## src/rtl/commit_unit.sv

```systemverilog
// commit_unit: retires the ROB head, writing the register file or issuing a store and waiting for its ack.
`ifndef XLEN
`define XLEN 32
`endif
`ifndef ROB_TAG_LEN
`define ROB_TAG_LEN 5
`endif
module commit_unit #(
  parameter int CNT_W = 32
) (
  input  logic                    clock,
  input  logic                    reset,
  input  logic                    commit_ready,
  input  logic                    commit_wr_mem,
  input  logic [4:0]              commit_dest_reg,
  input  logic [`XLEN-1:0]        commit_value,
  input  logic [`XLEN-1:0]        commit_dest_addr,
  input  logic [`ROB_TAG_LEN-1:0] commit_tag,
  input  logic                    mem_ack,
  output logic                    rob_pop,
  output logic                    rf_we,
  output logic [4:0]              rf_waddr,
  output logic [`XLEN-1:0]        rf_wdata,
  output logic                    clear_tag_valid,
  output logic [`ROB_TAG_LEN-1:0] clear_tag,
  output logic                    mem_req,
  output logic [`XLEN-1:0]        mem_addr,
  output logic [`XLEN-1:0]        mem_data,
  output logic [CNT_W-1:0]        retired_count,
  output logic                    busy
);
  typedef enum logic {IDLE, ST_WAIT} state_t;
  state_t state;
  logic reg_go, st_go, ack_go;
  always_comb begin
    reg_go  = state == IDLE && commit_ready && !commit_wr_mem;
    st_go   = state == IDLE && commit_ready && commit_wr_mem;
    ack_go  = state == ST_WAIT && mem_ack;
    rob_pop = reset && (reg_go || ack_go);
    busy    = state == ST_WAIT;
  end
  // The store's tag is parked in clear_tag while waiting; clear_tag_valid stays low until the ack.
  always_ff @(posedge clock) begin
    if (!reset) begin
      state           <= IDLE;
      rf_we           <= 1'b0;
      rf_waddr        <= '0;
      rf_wdata        <= '0;
      clear_tag_valid <= 1'b0;
      clear_tag       <= '0;
      mem_req         <= 1'b0;
      mem_addr        <= '0;
      mem_data        <= '0;
      retired_count   <= '0;
    end else begin
      rf_we           <= 1'b0;
      clear_tag_valid <= 1'b0;
      retired_count   <= retired_count + CNT_W'(rob_pop);
      if (reg_go) begin
        rf_we           <= commit_dest_reg != 5'd0;
        rf_waddr        <= commit_dest_reg;
        rf_wdata        <= commit_value;
        clear_tag_valid <= 1'b1;
        clear_tag       <= commit_tag;
      end
      if (st_go) begin
        state     <= ST_WAIT;
        mem_req   <= 1'b1;
        mem_addr  <= commit_dest_addr;
        mem_data  <= commit_value;
        clear_tag <= commit_tag;
      end
      if (ack_go) begin
        state           <= IDLE;
        mem_req         <= 1'b0;
        clear_tag_valid <= 1'b1;
      end
    end
  end
endmodule

```

## config.mk

```make
export PLATFORM = ihp-sg13g2
export DESIGN_NAME = commit_unit
export DESIGN_NICKNAME = d
export VERILOG_FILES = /design/src/rtl/commit_unit.sv
export SDC_FILE = /design/constraint.sdc
export NUM_CORES = 1
export LEC_CHECK = 0
export ABC_AREA = 1
export BUFFER_PORTS_ARGS = -buffer_cell sg13g2_buf_2
export CORE_MARGIN = 25
export CORE_UTILIZATION = 32
export CTS_CLUSTER_DIAMETER = 200
export DETAILED_ROUTE_END_ITERATION = 8
export HOLD_SLACK_MARGIN = 0.15
export SYNTH_ARGS = -nofsm -noshare
export SYNTH_HDL_FRONTEND = slang
export SYNTH_SLANG_ARGS = --single-unit
export TNS_END_PERCENT = 1
```

## constraint.sdc

```tcl
create_clock -name clock -period 5.85 [get_ports clock]
set_input_delay 0.2925 -clock clock [delete_from_list [all_inputs] [get_ports clock]]
set_output_delay 0.2925 -clock clock [all_outputs]
set_load 0.1 [all_outputs]
```

==> impl_metrics.py, run 1 <==
metrics = {
    "status": {
        "outcome": "finished, violations left",
        "violations": "fanout limit",
    },
    "sta": {
        "rsz0062_at_grt": "false",
        "fin_crit_sh": 0.4117,
        "slew_headroom": 0.8375,
        "setup_tns_ns": 0,
        "fanout_violations": 1,
        "fin_skew_ns": 0.009130,
        "setup_viol": 0,
        "drv_slew": 0,
        "hold_viol_final": 0,
        "fmax_mhz": 415.2,
        "worst_slew_pin_slew_ns": 0.4075,
        "fin_crit_ns": 2.408,
    },
    "grt": {
        "grt_pass1_vias": 5892,
        "grt_max_degree": 17,
        "gr-usage-all-layers": 0.06840,
        "grt_pass1_wl_microns": 41870,
        "antenna_found_initial": 0,
        "grt-ovfl-total": 0,
    },
    "logic_synthesis": {
        "yosysTopAreaCell": "dfrbpq_1",
        "netlist_area_sq_um": 10800,
        "yosysWarningCount": 1,
        "yosys-top-cells-area": "dfrbpq_1 (64%), o21ai_1 (9.2%), a21oi_1 (9.1%), inv_1 (5.3%), nor2_1 (2.7%)",
        "synthTopCellsByCount": "dfrbpq_1 (141), o21ai_1 (109), a21oi_1 (108)",
        "avgSynthCellArea_sq_um": 17.23,
        "ys_seq_area_frac": 0.6393,
        "yosys.cell_types.count": 19,
        "synthCells": 627,
        "synth_top_area_share": 0.6393,
        "yosysMostFrequentCell": "dfrbpq_1",
        "ys_seq_elements": 141,
        "synth_flop_cell": "dfrbpq_1",
    },
    "placed_design": {
        "io_buffer_count": 221,
        "dp.cells": 1002,
        "gp_congestion": 0.5525,
        "hpwl_microns": 21580,
    },
    "clock_tree": {
        "cts_tree": "done",
        "htreeDepth": 5,
        "cts_hold_buf": 76,
        "clockRootBuffer": "buf_8",
        "insertion_delay_ns": 0.37,
        "postCtsSetupRepairBufs": 0,
        "clkSlewWorstSetupHoldPaths_ns": 0.02,
        "cts_buffer_depth": 3,
        "clock-sinks": 141,
        "cts_resized": 0,
        "cts_buffers": 49,
    },
    "routing": {
        "drt_iter0_drc": 269,
        "wl_microns": 28020,
        "viasPerCell": 5.011,
        "drtPass1Iterations": 4,
        "drtAntennaViolNets": 0,
        "drc": 0,
        "vias": 5713,
        "wl_per_cell_microns": 24.58,
    },
    "layout": {
        "multi_input_area_sq_um": 3021,
        "layout-drive-gt1-share": 0.2439,
        "register_area_sq_um": 6907,
        "stdcell_count": 1140,
        "area_delta_synth_final_pct": 54.95,
        "antennaDiodeCount": 0,
        "utilization": 0.5045,
        "final_nets": 1208,
        "fill_cells": 1832,
    },
    "critical_path": {
        "cp.required_ns": 6.10,
        "path_max_fanout": 5,
        "worst_setup_path_end_kind": "flip-flop",
        "crit_path_start_kind": "primary input",
        "crit_arrival_ns": 2.66,
        "critical_path_class": "in2reg",
    },
    "power": {
        "power_density_nw_per_um2": 174.0,
        "power.total_w": 0.002913,
        "ir_drop_uv": 2882,
        "p_leak_nw": 1162,
    },
    "floorplan": {
        "taps": 0,
        "rows": 48,
        "fp.dieH_microns": 233.8,
        "num_io_pins": 222,
        "die_x_microns": 233.8,
        "die_area_sq_um": 54640,
        "fp.coreArea_sq_um": 33180,
        "initial_core_util": 0.3256,
    },
    "min_path": {
        "worst_hold_path_type": "in2reg",
    },
    "job": {
        "maxCapViolations": 0,
    },
}
[final cells by class]
type / count / area share
Sequential cell: 141 / 0.4126
Clock inverter: 13 / 0.004227
Timing Repair Buffer: 351 / 0.2173
Inverter: 106 / 0.03446
Clock buffer: 49 / 0.08984
Tie cell: 141 / 0.06112
Multi-Input combinational cell: 339 / 0.1804
[layout by cell type, fill, tap and decap left out, types with 8 or more instances in the layout]
| cell type | n |
|---|---|
| a21oi_1 | 108 |
| buf_1 | 54 |
| buf_16 | 16 |
| buf_2 | 221 |
| buf_8 | 33 |
| dfrbpq_1 | 141 |
| dlygate4sd3_1 | 76 |
| inv_1 | 119 |
| nand2_1 | 20 |
| nand3_1 | 8 |
| nor2_1 | 40 |
| nor3_1 | 28 |
| o21ai_1 | 109 |
| tiehi | 141 |
[logic make-up (layout without fill, tap and decap cells)]
kind of cell	count (synthesis)	after routing	synth area share
AO/OA/AOI/OAI	217	217	0.1822
buffers and inverters	146	519	0.08044
flip-flops	141	141	0.6393
AND/OR/NAND/NOR	122	122	0.09740
other	1	141	0.0006717
[worst max-delay path: stages]
cell and delay, ns:
dlygate4sd3_1 0.35, buf_2 0.07, nand2_1 0.05, inv_1 0.06, nand2_1 0.08, nand2_2 0.07
nand4_1 0.17, nor3_2 0.16, nand3_1 0.17, nor3_2 0.17, nand3_1 0.21, nor3_2 0.18
nand3_1 0.21, nor3_2 0.19, and2_1 0.14, nor2_1 0.04, nor2_2 0.04
[registers in the layout, indices dropped and copies added (netlist names)]
register / count
mem_data: 32
rf_waddr: 5
retired_count: 32
mem_addr: 32
clear_tag: 5
clear_tag_valid: 1
rf_wdata: 32
busy: 1
rf_we: 1
[path summary, 6_finish.rpt]
| kind | startpoint | endpoint | slack [ns] | cells after the start |
|---|---|---|---|---|
| min reg2reg | retired_count[3]$_SDFF_PN0_ | retired_count[3]$_SDFF_PN0_ | 0.32 | 2 |
| max | mem_ack | retired_count[29]$_SDFF_PN0_ | 3.44 | 17 |
| max reg2reg | busy$_SDFFE_PP0P_ | retired_count[29]$_SDFF_PN0_ | 3.46 | 14 |
| min | commit_wr_mem | rf_we$_SDFF_PN0_ | 0.18 | 4 |
[metrics by stage]
| stage | setup WS [ns] | cell area (sq um) | hold slack (ns) |
|---|---|---|---|
| final | 3.442 | 16740 | 0.1819 |
| after global routing | 3.135 | 16740 | 0.1746 |
| after CTS | 3.468 | 16740 | 0.1712 |
| after detailed placement | 3.331 | 13930 | 0.3103 |
| after global placement | 3.419 | 13930 | 0.3024 |
| after floorplan | 3.286 | 11820 | 0.3920 |
[per-layer routing]
| metal | global-route usage | routed length, microns |
|---|---|---|
| Metal2 | 0.1743 | 15500 |
| Metal3 | 0.1058 | 11900 |
| Metal4 | 0.0007987 | 616 |
| Metal5 | 0 | 0 |
[power breakdown]
part	total, W	internal (W)	switching, W
sequential	0.00139	0.00137	0.0000183
clock	0.00116	0.000817	0.000347
combinational	0.000360	0.0000905	0.000269
total	0.00291	0.00228	0.000634
Note: power is estimated with default switching activity, not from simulation.
==> run 2, diff against run 1 <==
==> constraint.sdc (replaced) <==
create_clock -name clock -period 2.1 [get_ports clock]
set_input_delay 0.105 -clock clock [delete_from_list [all_inputs] [get_ports clock]]
set_output_delay 0.105 -clock clock [all_outputs]
set_load 0.1 [all_outputs]
==> impl_metrics.py, run 2 (synthesis gave the netlist of run 1 again) <==
metrics = {
    "layout": {
        "area_delta_synth_final_pct": 57.41,
        "stdcell_area_sq_um": 17010,
        "layout-drive-gt1-share": 0.2466,
        "final_cell_mix": "buf_2 (224), tiehi (141), dfrbpq_1 (140), inv_1 (119), o21ai_1 (109)",
        "final_common_cell": "buf_2",
        "antennaDiodeCount": 0,
        "final_nets": 1231,
    },
    "critical_path": {
        "cp_slowest_cell": "dlygate4sd3_1",
        "path_cells": "dlygate4sd3_1, buf_2, inv_1, nand3_1, nand2_2, nand4_1, nor3_2, nand3_1, nor3_2, nand3_1, nor3_2, nand3_1, nor3_2, and2_1, nor2_1, nor2_2",
        "critical_path_class": "in2reg",
        "cp.required_ns": 2.35,
        "crit_family": "simple AND/OR/NAND/NOR gates",
        "crit_path_start_kind": "primary input",
        "worst_setup_path_end_kind": "flip-flop",
        "crit_buf_inv": 3,
        "cpPeakStageDelay_ns": 0.38,
        "crit_arrival_ns": 2.30,
        "path_max_fanout": 5,
    },
    "sta": {
        "worst_slew_pin_slew_ns": 0.3648,
        "rsz0062_at_grt": "true",
        "setup_viol": 0,
        "drv_slew": 0,
        "hold_viol_final": 0,
        "fin_crit_ns": 2.050,
        "fanout_violations": 1,
        "fmax_mhz": 487.8,
        "fin_crit_sh": 0.9762,
        "fin_skew_ns": 0.003519,
        "slew_headroom": 0.8545,
    },
    "power": {
        "combPwrFrac": 0.125,
        "power.total_w": 0.008142,
        "p_leak_nw": 1141,
        "p_sw_frac": 0.2184,
        "power_density_nw_per_um2": 478.7,
        "internal_power_w": 0.006363,
        "p_sw_w": 0.001779,
        "clkPwrFrac": 0.400,
        "seqPwrFrac": 0.475,
        "ir_drop_uv": 8255,
    },
    "floorplan": {
        "die_area_sq_um": 54640,
        "die_x_microns": 233.8,
        "initial_core_util": 0.3256,
        "rows": 48,
        "fp.coreArea_sq_um": 33180,
        "num_io_pins": 222,
        "taps": 0,
        "fp.dieH_microns": 233.8,
    },
    "clock_tree": {
        "cts_tree": "done",
        "clkSlewWorstSetupHoldPaths_ns": 0.02,
        "cts_buffers": 49,
        "clockRootBuffer": "buf_8",
        "htreeDepth": 5,
        "insertion_delay_ns": 0.37,
        "clock-sinks": 141,
        "cts_buffer_depth": 3,
    },
    "routing": {
        "wl_per_cell_microns": 24.69,
        "drtPass1Iterations": 4,
        "drc": 0,
        "drtAntennaViolNets": 0,
        "drt_iter0_drc": 347,
        "viasPerCell": 4.949,
        "vias": 5761,
        "wl_microns": 28740,
    },
    "status": {
        "outcome": "finished, violations left",
        "violations": "fanout limit",
    },
    "grt": {
        "grt-ovfl-total": 0,
        "grt_max_degree": 17,
        "grt_pass1_wl_microns": 42900,
        "gr-usage-all-layers": 0.06974,
        "grt_pass1_vias": 6020,
        "antenna_found_initial": 0,
    },
    "placed_design": {
        "place_area_sq_um": 14030,
        "gp_congestion": 0.5524,
        "io_buffer_count": 221,
        "hpwl_microns": 22100,
    },
    "job": {
        "maxCapViolations": 0,
    },
    "min_path": {
        "worst_hold_path_type": "in2reg",
    },
}
[run 2: power groups by stage]
stage | sequential, W | combinational [W] | clock (W)
after floorplan | 0.00438 | 0.000178 | 0
after global placement | 0.00389 | 0.000909 | 0
after detailed placement | 0.00390 | 0.000915 | 0
after CTS | 0.00387 | 0.00101 | 0.00330
after global routing | 0.00388 | 0.00108 | 0.00344
final | 0.00387 | 0.00102 | 0.00325
[run 2: per-stage QoR]
stage / worst slack (ns) / hold slack (ns) / setup TNS, ns / cells / utilization
CTS: 0.04861 / 0.2499 / 0 / 1162 / 0.5117
global route: -0.1043 / 0.2629 / -0.3779 / 1164 / 0.5126
floorplan: -0.3118 / 0.2045 / -1.757 / 767 / -
detailed placement: -0.0002485 / 0.2706 / -0.0002485 / 1015 / 0.4230
finish: 0.04994 / 0.2823 / 0 / 1164 / 0.5126
global placement: 0.07471 / 0.2697 / 0 / 1015 / 0.4230
[run 2: layer usage]
layer / global-route usage / up-vias / wire (microns)
Metal2: 0.1768 / 2564 / 15990
Metal4: 0.001438 / 2 / 640
Metal3: 0.1081 / 96 / 12100
Metal1: - / 3099 / -
Metal5: 0 / - / 7
[run 2: path summary, 6_finish.rpt]
path,slack (ns),end,cells after the start,startpoint
setup / recovery,0.05,retired_count[29]$_SDFF_PN0_,16,commit_wr_mem
hold / removal,0.28,mem_addr[24]$_SDFFE_PN0P_,4,commit_dest_addr[24]
setup reg to reg,0.08,retired_count[29]$_SDFF_PN0_,14,busy$_SDFFE_PP0P_
hold reg to reg,0.32,retired_count[4]$_SDFF_PN0_,2,retired_count[4]$_SDFF_PN0_
[run 2: worst register-to-register path, stage by stage (launching register included)]
cell	delay [ns]
dfrbpq_2	0.20
nor2_2	0.07
nand3_1	0.11
nand2_2	0.07
nand4_1	0.14
nor3_2	0.11
nand3_1	0.15
nor3_2	0.13
nand3_1	0.18
nor3_2	0.17
nand3_1	0.17
nor3_2	0.18
and2_1	0.14
nor2_1	0.05
nor2_2	0.04
[run 2: cell type report]
class                   count  area [sq um]
fillers                  1852         16170
flip-flops and latches    141          6909
repair buffers            374          3881
multi-input cells         339          3035
clock buffers              50          1511
tie cells                 141          1023
inverters                 106         577.0
clock inverters            13         70.76
[run 2: what timing repair did]
item	4_1_cts	5_1_grt
hold buffers	83	0
setup endpoints to repair	2	11
pin swaps	1	1
setup buffers	1	2
endpoints found under the hold margin	123	0
gates resized for setup	0	4
==> run 3, diff against run 2 <==
==> constraint.sdc (replaced) <==
create_clock -name clock -period 1.95 [get_ports clock]
set_input_delay 0.0975 -clock clock [delete_from_list [all_inputs] [get_ports clock]]
set_output_delay 0.0975 -clock clock [all_outputs]
set_load 0.1 [all_outputs]
==> impl_metrics.py, run 3 (synthesis gave the netlist of run 1 again) <==
metrics = {
    "clock_tree": {
        "clockRootBuffer": "buf_8",
        "clkSlewWorstSetupHoldPaths_ns": 0.02,
        "cts_buffers": 49,
        "clock-sinks": 141,
        "cts_tree": "done",
        "htreeDepth": 5,
        "cts_buffer_depth": 3,
        "insertion_delay_ns": 0.37,
    },
    "layout": {
        "multi_input_area_sq_um": 3039,
        "layout-drive-gt1-share": 0.2474,
        "register_area_sq_um": 6909,
        "antennaDiodeCount": 0,
        "final_common_cell": "buf_2",
        "area_delta_synth_final_pct": 57.33,
        "utilization": 0.5123,
        "fill_cells": 1868,
        "final_nets": 1231,
        "final_cell_mix": "buf_2 (226), tiehi (141), dfrbpq_1 (140), inv_1 (119), o21ai_1 (109)",
    },
    "grt": {
        "gr-usage-all-layers": 0.06854,
        "grt_pass1_vias": 5943,
        "antenna_found_initial": 0,
        "grt_pass1_wl_microns": 42280,
        "grt-ovfl-total": 0,
        "grt_max_degree": 17,
    },
    "sta": {
        "setup_viol": 0,
        "hold_viol_final": 0,
        "fmax_mhz": 520.8,
        "drv_slew": 0,
        "worst_slew_pin_slew_ns": 0.2492,
        "fin_crit_ns": 1.920,
        "rsz0062_at_grt": "true",
        "fin_crit_sh": 0.9847,
        "slew_headroom": 0.9006,
        "setup_tns_ns": 0,
        "fin_skew_ns": 0.002984,
        "fanout_violations": 1,
    },
    "critical_path": {
        "path_cells": "nor2_2, nand3_1, nand2_2, nand4_1, nor3_2, nand3_1, nor3_2, nand3_1, nor3_2, nand3_1, nor3_2, buf_2, o21ai_1, nor2_1",
        "r2r_cells": 14,
        "crit_path_start_kind": "flip-flop",
        "crit_arrival_ns": 2.16,
        "cp_slowest_cell": "dfrbpq_2",
        "reg2reg_setup_slack_ns": 0.03,
        "cpPeakStageDelay_ns": 0.20,
        "r2r-start": "busy$_SDFFE_PP0P_",
        "crit_start": "busy$_SDFFE_PP0P_",
        "r2r_end": "retired_count[28]$_SDFF_PN0_",
        "path_max_fanout": 5,
        "worst_setup_path_end_kind": "flip-flop",
        "cp.required_ns": 2.19,
        "critical_path_class": "reg2reg",
    },
    "power": {
        "ir_drop_uv": 4061,
        "power_density_nw_per_um2": 514.6,
        "p_leak_nw": 1138,
    },
    "status": {
        "outcome": "finished, violations left",
        "violations": "fanout limit",
    },
    "min_path": {
        "holdPathEnd": "mem_addr[8]$_SDFFE_PN0P_",
        "worst_hold_path_type": "in2reg",
        "hold_path_depth": 4,
        "min-delay-start": "commit_dest_addr[8]",
    },
    "routing": {
        "wl_metal3_microns": 12090,
        "wl_microns": 28450,
        "drc": 0,
        "dr_wl_metal4_microns": 538,
        "vias": 5640,
        "viasPerCell": 4.845,
        "drtPass1Iterations": 4,
        "drtAntennaViolNets": 0,
        "wl_per_cell_microns": 24.44,
        "wl_metal2_microns": 15820,
        "drt_iter0_drc": 313,
    },
    "placed_design": {
        "io_buffer_count": 221,
        "gp_congestion": 0.5625,
        "hpwl_microns": 21680,
    },
    "floorplan": {
        "fp.dieH_microns": 233.8,
        "die_x_microns": 233.8,
        "num_io_pins": 222,
        "die_area_sq_um": 54640,
        "taps": 0,
        "rows": 48,
        "initial_core_util": 0.3256,
        "fp.coreArea_sq_um": 33180,
    },
    "job": {
        "maxCapViolations": 0,
    },
}
run 3: changes by cell type in the layout (fill, tap and decap cells not counted):
cell | previous run | this run
dlygate4sd3_1 | 83 | 82
nor3_1 | 28 | 27
nor2_1 | 40 | 39
nand2_2 | 4 | 3
nor2b_1 | 3 | 4
nor2_2 | 2 | 3
nor2b_2 | 2 | 1
nor3_2 | 4 | 5
nand2_1 | 18 | 19
buf_2 | 224 | 226
buf_4 | 1 | 0
run 3: worst max-delay path by stage:
stage	to	slack, ns	cells past startpoint
2_1_floorplan	retired_count[29]$_SDFF_PN0_	-0.46	14
6_report	retired_count[28]$_SDFF_PN0_	0.03	14
5_1_grt	retired_count[28]$_SDFF_PN0_	-0.14	14
4_1_cts	retired_count[22]$_SDFF_PN0_	0.01	17
3_3_place_gp	retired_count[29]$_SDFF_PN0_	0.13	15
3_5_place_dp	retired_count[22]$_SDFF_PN0_	0.04	16
run 3: area by class of cell:
| type | count | share of cell area |
|---|---|---|
| multi-input cells | 339 | 0.1788 |
| flip-flops and latches | 141 | 0.4064 |
| inverters | 106 | 0.03394 |
| clock buffers | 50 | 0.08891 |
| clock inverters | 13 | 0.004163 |
| repair buffers | 374 | 0.2276 |
| tie cells | 141 | 0.06020 |
run 3: metal layers:
layer | track usage | share of wire | up-vias
Metal1 | - | - | 3093
Metal2 | 0.1739 | 0.56 | 2462
Metal3 | 0.1073 | 0.42 | 85
Metal4 | 0 | 0.019 | 0
Metal5 | 0 | 0 | -
run 3: repair_timing:
action                                  4_1_cts  5_1_grt
resized for setup                             0        5
endpoints found under the setup margin        0       14
hold buffers                                 82        0
endpoints found under the hold margin       115        0
setup buffers                                 0        4
run 3: metrics by stage:
step	instance area [sq um]	power, W	instances	hold WS [ns]	worst slack [ns]
6_report	17000	0.008748	1164	0.2724	0.02993
5_1_grt	17000	0.009031	1164	0.2483	-0.1358
3_3_place_gp	14030	0.005169	1015	0.2617	0.1305
3_5_place_dp	14030	0.005178	1015	0.2635	0.04077
2_1_floorplan	11820	0.004907	767	0.1970	-0.4618
4_1_cts	16950	0.008805	1160	0.2299	0.01228
run 3: worst max-delay path: cells and delay by family (launching register included):
family / cells / cell delay [ns]
AND/OR/NAND/NOR: 12 / 1.44
AO/OA/AOI/OAI: 1 / 0.06
flip-flops: 1 / 0.20
buffers and inverters: 1 / 0.12
run 3: power by group:
| part | switching [W] | internal, W |
|---|---|---|
| registers | 0.0000554 | 0.00411 |
| clock network | 0.00103 | 0.00245 |
| logic | 0.000808 | 0.000282 |
| total | 0.00190 | 0.00685 |
